**config.mk**
```make
export PLATFORM = asap7
export DESIGN_NAME = wb_async_mem_ctrl
export DESIGN_NICKNAME = d
export VERILOG_FILES = /design/src/rtl/wb_async_mem_ctrl.sv
export SDC_FILE = /design/constraint.sdc
export NUM_CORES = 1
export LEC_CHECK = 0
export BUFFER_PORTS_ARGS = -buffer_cell BUFx2_ASAP7_75t_R
export CAP_MARGIN = 5
export CORE_ASPECT_RATIO = 0.9
export CORE_MARGIN = 1.5
export CORE_UTILIZATION = 57
export CORNER = TC
export CTS_CLUSTER_DIAMETER = 5
export CTS_CLUSTER_SIZE = 10
export DETAILED_ROUTE_END_ITERATION = 8
export GPL_TIMING_DRIVEN = 0
export PLACE_DENSITY = 0.87
export SLEW_MARGIN = 20
export SYNTH_ARGS = -nofsm -noshare
export SYNTH_HDL_FRONTEND = slang
export SYNTH_SLANG_ARGS = --single-unit
```
**constraint.sdc**
```tcl
# times in ps, capacitances in fF
create_clock -name wb_clk_i -period 770 [get_ports wb_clk_i]
set_clock_uncertainty 10 [all_clocks]
set_input_delay 38.5 -clock wb_clk_i [delete_from_list [all_inputs] [get_ports wb_clk_i]]
set_output_delay 38.5 -clock wb_clk_i [all_outputs]
set_load 10 [all_outputs]
```
**src/rtl/wb_async_mem_ctrl.sv**
```systemverilog
// Bridge from an asynchronous SRAM-style master to a Wishbone classic master.
// Each master access becomes one Wishbone cycle, and mem_wait_n stalls the pins until it ends.
module wb_async_mem_ctrl #(
  parameter int DW          = 32,
  parameter int AW          = 32,
  parameter int SW          = DW / 8,
  parameter int SYNC_STAGES = 2,
  parameter int TIMEOUT     = 256,
  parameter int RETRY_MAX   = 3
) (
  input  logic          wb_clk_i,
  input  logic          wb_rst_i,
  input  logic          mem_cs_n,
  input  logic          mem_oe_n,
  input  logic          mem_we_n,
  input  logic [SW-1:0] mem_bls_n,
  input  logic [AW-1:0] mem_a,
  input  logic [DW-1:0] mem_d_i,
  output logic [DW-1:0] mem_d_o,
  output logic          mem_d_oe,
  output logic          mem_wait_n,
  output logic          wb_cyc_o,
  output logic          wb_stb_o,
  output logic          wb_we_o,
  output logic [SW-1:0] wb_sel_o,
  output logic [AW-1:0] wb_adr_o,
  output logic [DW-1:0] wb_dat_o,
  input  logic [DW-1:0] wb_dat_i,
  input  logic          wb_ack_i,
  input  logic          wb_err_i,
  input  logic          wb_rty_i,
  output logic          err_o,
  output logic [2:0]    err_code_o,
  input  logic          err_clr_i,
  output logic [2:0]    dbg_state
);

  localparam int TW = $clog2(TIMEOUT);
  localparam int RW = $clog2(RETRY_MAX + 2);

  typedef enum logic [2:0] {
    ST_IDLE  = 3'd0,
    ST_WR    = 3'd1,
    ST_RD    = 3'd2,
    ST_RETRY = 3'd3,
    ST_HOLD  = 3'd4,
    ST_ERROR = 3'd5
  } state_e;

  state_e               state_q;
  logic [SYNC_STAGES-1:0] cs_sync_q, oe_sync_q, we_sync_q;
  logic                 is_rd_q;
  logic [AW-1:0]        adr_q;
  logic [SW-1:0]        sel_q;
  logic [DW-1:0]        dat_q;
  logic [DW-1:0]        rdata_q;
  logic [TW-1:0]        tmo_q;
  logic [RW-1:0]        retry_q;
  logic                 err_q;
  logic [2:0]           code_q;

  logic cs_s, oe_s, we_s;
  logic busy, abort, tmo_hit, retry_out, busy_fail;

  assign cs_s = cs_sync_q[SYNC_STAGES-1];
  assign oe_s = oe_sync_q[SYNC_STAGES-1];
  assign we_s = we_sync_q[SYNC_STAGES-1];

  assign busy      = (state_q == ST_WR) || (state_q == ST_RD);
  assign abort     = cs_s || (is_rd_q ? oe_s : we_s);
  assign tmo_hit   = (tmo_q == TW'(TIMEOUT - 1));
  assign retry_out = (retry_q == RW'(RETRY_MAX));
  // Any busy-cycle outcome that lands in ERROR; reads then return all-ones.
  assign busy_fail = !wb_ack_i &&
                     (wb_err_i || (wb_rty_i ? retry_out : (abort || tmo_hit)));

  always_ff @(posedge wb_clk_i or posedge wb_rst_i) begin
    if (wb_rst_i) begin
      cs_sync_q <= '1;
      oe_sync_q <= '1;
      we_sync_q <= '1;
    end else begin
      cs_sync_q <= {cs_sync_q[SYNC_STAGES-2:0], mem_cs_n};
      oe_sync_q <= {oe_sync_q[SYNC_STAGES-2:0], mem_oe_n};
      we_sync_q <= {we_sync_q[SYNC_STAGES-2:0], mem_we_n};
    end
  end

  always_ff @(posedge wb_clk_i or posedge wb_rst_i) begin
    if (wb_rst_i) begin
      state_q <= ST_IDLE;
      is_rd_q <= 1'b0;
      adr_q   <= '0;
      sel_q   <= '0;
      dat_q   <= '0;
      rdata_q <= '0;
      tmo_q   <= '0;
      retry_q <= '0;
      err_q   <= 1'b0;
      code_q  <= 3'd0;
    end else begin
      // A new error entry below overrides this clear in the same cycle.
      if (err_clr_i) begin
        err_q  <= 1'b0;
        code_q <= 3'd0;
      end
      case (state_q)
        ST_IDLE: begin
          tmo_q   <= '0;
          retry_q <= '0;
          if (!cs_s && !oe_s && !we_s) begin
            state_q <= ST_ERROR;
            is_rd_q <= 1'b0;
            err_q   <= 1'b1;
            code_q  <= 3'd1;
          end else if (!cs_s && !we_s) begin
            state_q <= ST_WR;
            is_rd_q <= 1'b0;
            adr_q   <= mem_a;
            dat_q   <= mem_d_i;
            sel_q   <= ~mem_bls_n;
          end else if (!cs_s && !oe_s) begin
            state_q <= ST_RD;
            is_rd_q <= 1'b1;
            adr_q   <= mem_a;
            sel_q   <= ~mem_bls_n;
          end
        end
        ST_WR, ST_RD: begin
          if (busy_fail && is_rd_q) rdata_q <= '1;
          if (wb_ack_i) begin
            state_q <= ST_HOLD;
            if (is_rd_q) rdata_q <= wb_dat_i;
          end else if (wb_err_i) begin
            state_q <= ST_ERROR;
            err_q   <= 1'b1;
            code_q  <= 3'd2;
          end else if (wb_rty_i) begin
            if (retry_out) begin
              state_q <= ST_ERROR;
              err_q   <= 1'b1;
              code_q  <= 3'd3;
            end else begin
              state_q <= ST_RETRY;
              retry_q <= retry_q + RW'(1);
            end
          end else if (abort) begin
            state_q <= ST_ERROR;
            err_q   <= 1'b1;
            code_q  <= 3'd4;
          end else if (tmo_hit) begin
            state_q <= ST_ERROR;
            err_q   <= 1'b1;
            code_q  <= 3'd5;
          end else begin
            tmo_q <= tmo_q + TW'(1);
          end
        end
        ST_RETRY: begin
          tmo_q   <= '0;
          state_q <= is_rd_q ? ST_RD : ST_WR;
        end
        ST_HOLD: begin
          if (abort) state_q <= ST_IDLE;
        end
        ST_ERROR: begin
          if (cs_s || (oe_s && we_s)) state_q <= ST_IDLE;
        end
        default: state_q <= ST_IDLE;
      endcase
    end
  end

  assign wb_cyc_o   = busy;
  assign wb_stb_o   = busy;
  assign wb_we_o    = (state_q == ST_WR);
  assign wb_sel_o   = sel_q;
  assign wb_adr_o   = adr_q;
  assign wb_dat_o   = dat_q;
  assign mem_d_o    = rdata_q;
  assign mem_wait_n = !(busy || (state_q == ST_RETRY));
  assign mem_d_oe   = is_rd_q && ((state_q == ST_HOLD) || (state_q == ST_ERROR)) &&
                      !cs_s && !oe_s;
  assign err_o      = err_q;
  assign err_code_o = code_q;
  assign dbg_state  = state_q;

endmodule

```
==> summary.md, run 1 <==
| Metric | Value |
|---|---|
| Max-slew violations | `0` |
| Crit Path Category | `reg2out` |
| R2r worst-path depth | `8` |
| Cell count after synthesis | `612` |
| WL/cell | `2.55 um` |
| Complex-gate fraction of the synthesized area | `0.241` |
| Post-Syn Area per Cell | `0.147 um^2` |
| Asr flop ratio synth | `1.00` |
| Die Ht | `14.9 um` |
| Starting density of the core | `0.586` |
| Critical path's top delay family | `buffers and inverters` |
| CTS tree | `built` |
| Area delta synth->final | `56.0%` |
| PortBufs | `218` |
| CP peak stage delay | `60 ps` |
| Tmin final | `383 ps` |
| Simple-gate share of the synthesized area | `0.113` |
| Final ANT Viol Nets | `0` |
| Final setup margin | `387 ps` |
| CP endpoint kind | `primary output` |
| Final TNS setup | `0 ps` |
| Crit path cell chain | `BUFx3, XOR2x2, NAND2x1, INVx4, BUFx2, BUFx2` |
| Reg clk slew, reported paths | `16 ps` |
| Distinct cells, synth | `43` |
| CTS max path bufs | `2` |
| RSZ-0062 raised after global routing | `false` |
| Vias in the first global route | `8049` |
| Maximum VDD drop | `0.00568 V` |
| Worst-Margin Slew | `71.6 ps` |
| Hold Crit Depth | `4` |
| Num CTS Buffers | `17` |
| Slowest cell on crit path | `DFFASRHQNx1` |
| WHS | `-0.0321 ps` |
| Die ar. | `242 um^2` |
| Max-capacitance violation count | `0` |
| Grt total ovfl | `0` |
| Fill count | `431` |
| CP Launch Type | `register` |
| Failing checks | `hold timing` |
| Fraction of layout cells with a size suffix above 1 | `0.528` |
| Fmax | `2.61 GHz` |
| Clk sink count | `125` |
| Largest net degree at the start of global routing | `43` |
| Setup Fix Bufs, Post-CTS | `0` |
| Post-DR vias/cell | `6.93` |
| Post_cts resized | `0` |
| Commonest non-fill, non-tap cell in the layout | `BUFx2` |
| Ant diodes | `0` |
| Pre-CTS setup slack | `453 ps` |
| Rel. slew slack | `0.776` |
| DR iter-0 viols | `215` |
| First-pass GRT wire length | `4.47 mm` |
| Gr usage total | `0.146` |
| Detail Route M3 WL | `1.74 mm` |
| CTS root buf | `BUFx4` |
| TritonRoute pass-1 iters | `4` |
| LEAKAGE | `107 nW` |
| DP HPWL | `1.68 mm` |
| Row count | `43` |
| Peak fanout along the critical path | `11` |
| Register area share after synthesis | `0.528` |
| Pwr dens | `9800 nW/um^2` |
| Die Wd | `16.2 um` |
| Final Hold Viols | `1` |
| Seq. cell area | `47.4 um^2` |
| Fin util | `0.915` |
| Syn Std Cell Area | `89.7 um^2` |
| Overall Power | `1.37 mW` |
| M4 wire length | `572 um` |
| Worst Path Required | `722 ps` |
| Largest family of logic cells by synthesized area | `compound AO/OA/AOI/OAI gates` |
| XOR/XNOR Fraction of Synth Area | `0.00553` |
| Synth Warn # | `1` |
| Core area | `153 um^2` |
| Cell mode on critical path | `BUFx2` |
| Critical Path Stages | `6` |
| Wl on M2 | `898 um` |
| Period utilisation layout | `0.498` |
| Min-Delay Path Class | `in2reg` |
| Most common flop cell mapped by yosys | `DFFASRHQNx1` |
| Via count | `9364` |
| CTS H-tree lvls | `4` |
| Adder-cell area share of the yosys netlist | `0.00293` |
| Most frequent cells in the layout | `516 x BUFx2, 125 x DFFASRHQNx1, 125 x TIEHIx1, 124 x INVx1, 72 x AO21x1` |
| Crit path buffers/inverters | `4` |
| Status | `complete, but fails checks` |
| # setup viols final | `0` |
| Multi-input logic area | `32.5 um^2` |
| Remaining DRCs | `0` |
| IO Count | `221` |
| Clk Latency, worst-skew pair | `85 ps` |
| Gpl congestion | `0.572` |
| Synth Register Bits | `125` |
| CP arrival | `335 ps` |
| Post-layout nets | `1361` |
| Final wirelength | `3.45 mm` |
## through the flow
step                      instance area [um^2]  cells  hold slack, ps
after global routing                       140   1351           -3.17
after floorplan                           95.1    736            18.1
after detailed placement                   115   1043            34.0
after CTS                                  136   1292           -31.9
after global placement                     114   1040            34.0
final                                      140   1351         -0.0321
## sequential cells by signal, summed over array words and instances (netlist names), 3 cells and up
signal and cells:
mem_d_o 32, wb_adr_o 32, wb_dat_o 32, tmo_q 8
wb_sel_o 4, dbg_state 3, err_code_o 3, retry_q 3
## logic make-up after synthesis
kind of cell               count (synthesis)
xor gates and xnor gates                   3
AOI/OAI and AO/OA                        207
other                                      1
buffers and inverters                    167
DFF                                      125
and+or+nand+nor                          107
adders and majority gates                  2
## worst min-delay path, delay by kind of cell
family	cells	cell delay, ps
buffers and inverters	3	49
AOI/OAI and AO/OA	1	22
## cell type report
class | count | share of cell area
repair buffers | 497 | 0.265
clock buffers | 22 | 0.0300
plain buffers | 39 | 0.0293
flip-flops and latches | 125 | 0.339
multi-input cells | 319 | 0.232
well taps | 86 | 0.0179
inverters | 128 | 0.0413
clock inverters | 10 | 0.00688
tie cells | 125 | 0.0391
## synthesized netlist by cell type (4+ instances only)
library cell	count	area [um^2]
DFFASRHQNx1	125	47.4
INVx1	125	5.47
AO21x1	72	6.30
OA21x2	70	7.14
NOR2x1	44	3.85
AOI21x1	40	4.67
BUFx2	21	1.53
AND3x1	17	1.49
NAND2x1	15	1.31
BUFx3	9	0.787
OAI21x1	8	0.933
OR3x1	7	0.612
BUFx6f	5	0.729
AND2x2	4	0.350
BUFx12f	4	1.05
## routing by layer
layer	global-route usage	up-vias
M7	0	-
M6	0	0
M5	0.0568	2
M4	0.0645	228
M3	0.308	1252
M2	0.285	4768
M1	-	3114
## power breakdown
part	internal [mW]	total [mW]	leakage, nW	switching, mW
registers	0.304	0.348	22.9	0.0434
logic	0.266	0.815	76.8	0.549
clock network	0.118	0.208	7.37	0.0897
total	0.689	1.37	107	0.682
## final timing paths
kind                       slack [ps]      endpoint         start
setup / recovery                  387      wb_stb_o  dbg_state[0]
hold / removal                  -0.03   wb_dat_o[9]    mem_d_i[9]
setup reg to reg                  442   wb_adr_o[1]  dbg_state[0]
hold reg to reg                    40  cs_sync_q[1]  cs_sync_q[0]
max in group asynchronous         674   mem_d_o[29]      wb_rst_i
min in group asynchronous           7   wb_adr_o[6]      wb_rst_i
## repair_timing
action / in CTS / in global routing
endpoints found under the setup margin: 0 / 0
hold buffers: 217 / 59
hold endpoints to repair: 161 / 44
No activity file was read; power rests on OpenSTA's default activity.
==> run 2: changes to the inputs <==
--- a/config.mk
+++ b/config.mk
@@ -9,13 +9,13 @@
 export CAP_MARGIN = 5
 export CORE_ASPECT_RATIO = 0.9
 export CORE_MARGIN = 1.5
-export CORE_UTILIZATION = 57
+export CORE_UTILIZATION = 48
 export CORNER = TC
 export CTS_CLUSTER_DIAMETER = 5
 export CTS_CLUSTER_SIZE = 10
 export DETAILED_ROUTE_END_ITERATION = 8
 export GPL_TIMING_DRIVEN = 0
-export PLACE_DENSITY = 0.87
+export PLACE_DENSITY = 0.78
 export SLEW_MARGIN = 20
 export SYNTH_ARGS = -nofsm -noshare
 export SYNTH_HDL_FRONTEND = slang
==> constraint.sdc (replaced) <==
# times in ps, capacitances in fF
create_clock -name wb_clk_i -period 329 [get_ports wb_clk_i]
set_clock_uncertainty 10 [all_clocks]
set_input_delay 16.45 -clock wb_clk_i [delete_from_list [all_inputs] [get_ports wb_clk_i]]
set_output_delay 16.45 -clock wb_clk_i [all_outputs]
set_load 10 [all_outputs]
==> run 2 against run 1 <==
  * The run now ends clean
  * Via count increased by 1.5%
  * Clock power is 140% higher
  * Setup slack got worse by 380 ps
  * Die area up 15%
  * Sequential share of layout area shrank 2.6 points
  * Worst hold slack better by 2.0 ps
  * Power increased by 150%
  * Register-to-register slack worse by 440 ps
  * Count of clock-buffer cells in the layout up 4
==> summary.md, run 2 (synthesized netlist as in run 1, its figures left out) <==
| Metric | Value |
|---|---|
| Via count | `9509 (was 9364)` |
| Most frequent cells in the layout | `667 x BUFx2, 125 x DFFASRHQNx1, 125 x TIEHIx1, 124 x INVx1, 72 x AO21x1 (was 516 x BUFx2, 125 x DFFASRHQNx1, 125 x TIEHIx1, 124 x INVx1, 72 x AO21x1)` |
| Peak fanout along the critical path | `10 (was 11)` |
| Max-capacitance violation count | `0 (unchanged)` |
| Internal Power | `1.77 mW (was 689 uW)` |
| CP endpoint kind | `register (was primary output)` |
| Placed Area | `115 um^2 (about the same)` |
| Grt total ovfl | `0 (unchanged)` |
| CTS H-tree lvls | `4 (unchanged)` |
| CTS max path bufs | `2 (unchanged)` |
| Fin util | `0.833 (was 0.915)` |
| Area delta synth->final | `69.2% (was 56.0%)` |
| Num CTS Buffers | `17 (unchanged)` |
| First-pass GRT wire length | `3.89 mm (was 4.47 mm)` |
| Reg clk slew, reported paths | `17 ps (was 16 ps)` |
| Core area | `182 um^2 (was 153 um^2)` |
| Ant diodes | `0 (unchanged)` |
| IO Count | `221 (unchanged)` |
| Comb pwr share | `0.610 (was 0.595)` |
| Rel. slew slack | `0.478 (was 0.776)` |
| Vias in the first global route | `7512 (was 8049)` |
| DP HPWL | `1.65 mm (was 1.68 mm)` |
| Final ANT Viol Nets | `0 (unchanged)` |
| PortBufs | `218 (unchanged)` |
| Gr usage total | `0.108 (was 0.146)` |
| CTS root buf | `BUFx4 (unchanged)` |
| CP arrival | `373 ps (was 335 ps)` |
| Die Ht | `16.0 um (was 14.9 um)` |
| Row count | `47 (was 43)` |
| Clk Latency, worst-skew pair | `83 ps (was 85 ps)` |
| Final Hold Viols | `0 (was 1)` |
| WL/cell | `2.12 um (was 2.55 um)` |
| LEAKAGE | `119 nW (was 107 nW)` |
| Post-DR vias/cell | `6.28 (was 6.93)` |
| Switch share | `0.473 (was 0.497)` |
| Post-Layout Cell Count | `1513 (was 1351)` |
| Commonest non-fill, non-tap cell in the layout | `BUFx2 (unchanged)` |
| Remaining DRCs | `0 (unchanged)` |
| Die Wd | `17.4 um (was 16.2 um)` |
| Tmin final | `323 ps` |
| Crit Path Category | `reg2reg (was reg2out)` |
| Fmax | `3.10 GHz` |
| Clk sink count | `125 (unchanged)` |
| Post-layout nets | `1515 (was 1361)` |
| Design area | `152 um^2 (was 140 um^2)` |
| Net Sw Power | `1.59 mW (was 682 uW)` |
| Overall Power | `3.36 mW (was 1.37 mW)` |
| Period utilisation layout | `0.981` |
| Max-slew violations | `0 (unchanged)` |
| Clock network fraction of total power | `0.150 (was 0.152)` |
| Worst-Margin Slew | `167 ps (was 71.6 ps)` |
| Gpl congestion | `0.548 (was 0.572)` |
| Pre-CTS setup slack | `15.0 ps (was 453 ps)` |
| Final TNS setup | `0 ps (unchanged)` |
| DR iter-0 viols | `288 (was 215)` |
| Min-Delay Path Class | `in2async (was in2reg)` |
| RR Startpoint | `tmo_q[1] (was dbg_state[0])` |
| Flop pwr share | `0.240 (was 0.253)` |
| RSZ-0062 raised after global routing | `false (unchanged)` |
| Maximum VDD drop | `0.00769 V (was 0.00568 V)` |
| Fraction of layout cells with a size suffix above 1 | `0.580 (was 0.528)` |
| Fill count | `630 (was 431)` |
| Cell total after placement | `1050 (was 1043)` |
| Status | `complete, no violations (was complete, but fails checks)` |
| CP Launch Type | `register (unchanged)` |
| Die ar. | `278 um^2 (was 242 um^2)` |
| TritonRoute pass-1 iters | `4 (unchanged)` |
| # setup viols final | `0 (unchanged)` |
| Final setup margin | `6.33 ps (was 387 ps)` |
| R2r worst-path depth | `7 (was 8)` |
| CTS tree | `built (unchanged)` |
| Pwr dens | `22100 nW/um^2 (was 9800 nW/um^2)` |
| Starting density of the core | `0.492 (was 0.586)` |
| Largest net degree at the start of global routing | `50 (was 43)` |
| Worst Path Required | `380 ps (was 722 ps)` |
| FF-to-FF End | `mem_d_o[5] (was wb_adr_o[1])` |
| WHS | `1.97 ps (was -0.0321 ps)` |
| Final wirelength | `3.22 mm (was 3.45 mm)` |
| R2r setup slk | `6 ps (was 442 ps)` |
## run 2: changes by cell type in the layout (fill, tap and decap cells not counted), sizes merged
cell and change:
BUF +158, INV -4
## run 2: metal layers
| layer | global-route usage | wire length, um | vias up |
|---|---|---|---|
| M7 | 0 | 0 | - |
| M6 | 0 | 0 | 0 |
| M5 | 0.0376 | 161 | 2 |
| M4 | 0.0385 | 409 | 160 |
| M3 | 0.217 | 1710 | 905 |
| M2 | 0.233 | 931 | 5020 |
| M1 | - | - | 3422 |
## run 2: what timing repair did
item                                    4_1_cts  5_1_grt
endpoints found under the setup margin        2        2
endpoints found under the hold margin       235      107
setup buffers                                 2        0
gates resized for setup                       3        5
hold buffers                                219      210
## run 2: worst max-delay path: stages, from the launching register on
cell         delay [ps]
DFFASRHQNx1          79
OR3x1                46
OR3x2                48
AO31x2               26
AO21x1               24
BUFx6f               23
BUFx12f              23
AOI21x1              16
## run 2: worst max path at each step
stage	start	end	slack, ps
2_1_floorplan	tmo_q[1]	mem_d_o[0]	34
3_3_place_gp	wb_rst_i	cs_sync_q[0]	-31
3_5_place_dp	tmo_q[1]	mem_d_o[18]	15
4_1_cts	dbg_state[2]	mem_d_oe	4
5_1_grt	dbg_state[1]	wb_stb_o	2
6_report	tmo_q[1]	mem_d_o[5]	6
## run 2: power groups by stage
stage / logic [mW] / clock network (mW) / registers [mW]
6_report: 2.05 / 0.505 / 0.807
5_1_grt: 2.10 / 0.520 / 0.813
4_1_cts: 1.90 / 0.503 / 0.793
3_5_place_dp: 1.75 / 0 / 0.803
3_3_place_gp: 1.74 / 0 / 0.801
2_1_floorplan: 1.43 / 0 / 0.795
## run 2: layout make-up
cell class              count  area (um^2)  area share
plain buffers              39         4.23      0.0279
clock buffers              26         4.88      0.0322
clock inverters             6        0.525     0.00346
inverters                 128         5.79      0.0381
multi-input cells         319         32.5       0.214
flip-flops and latches    125         47.4       0.312
well taps                  94         2.74      0.0181
tie cells                 125         5.47      0.0360
repair buffers            651         48.2       0.318
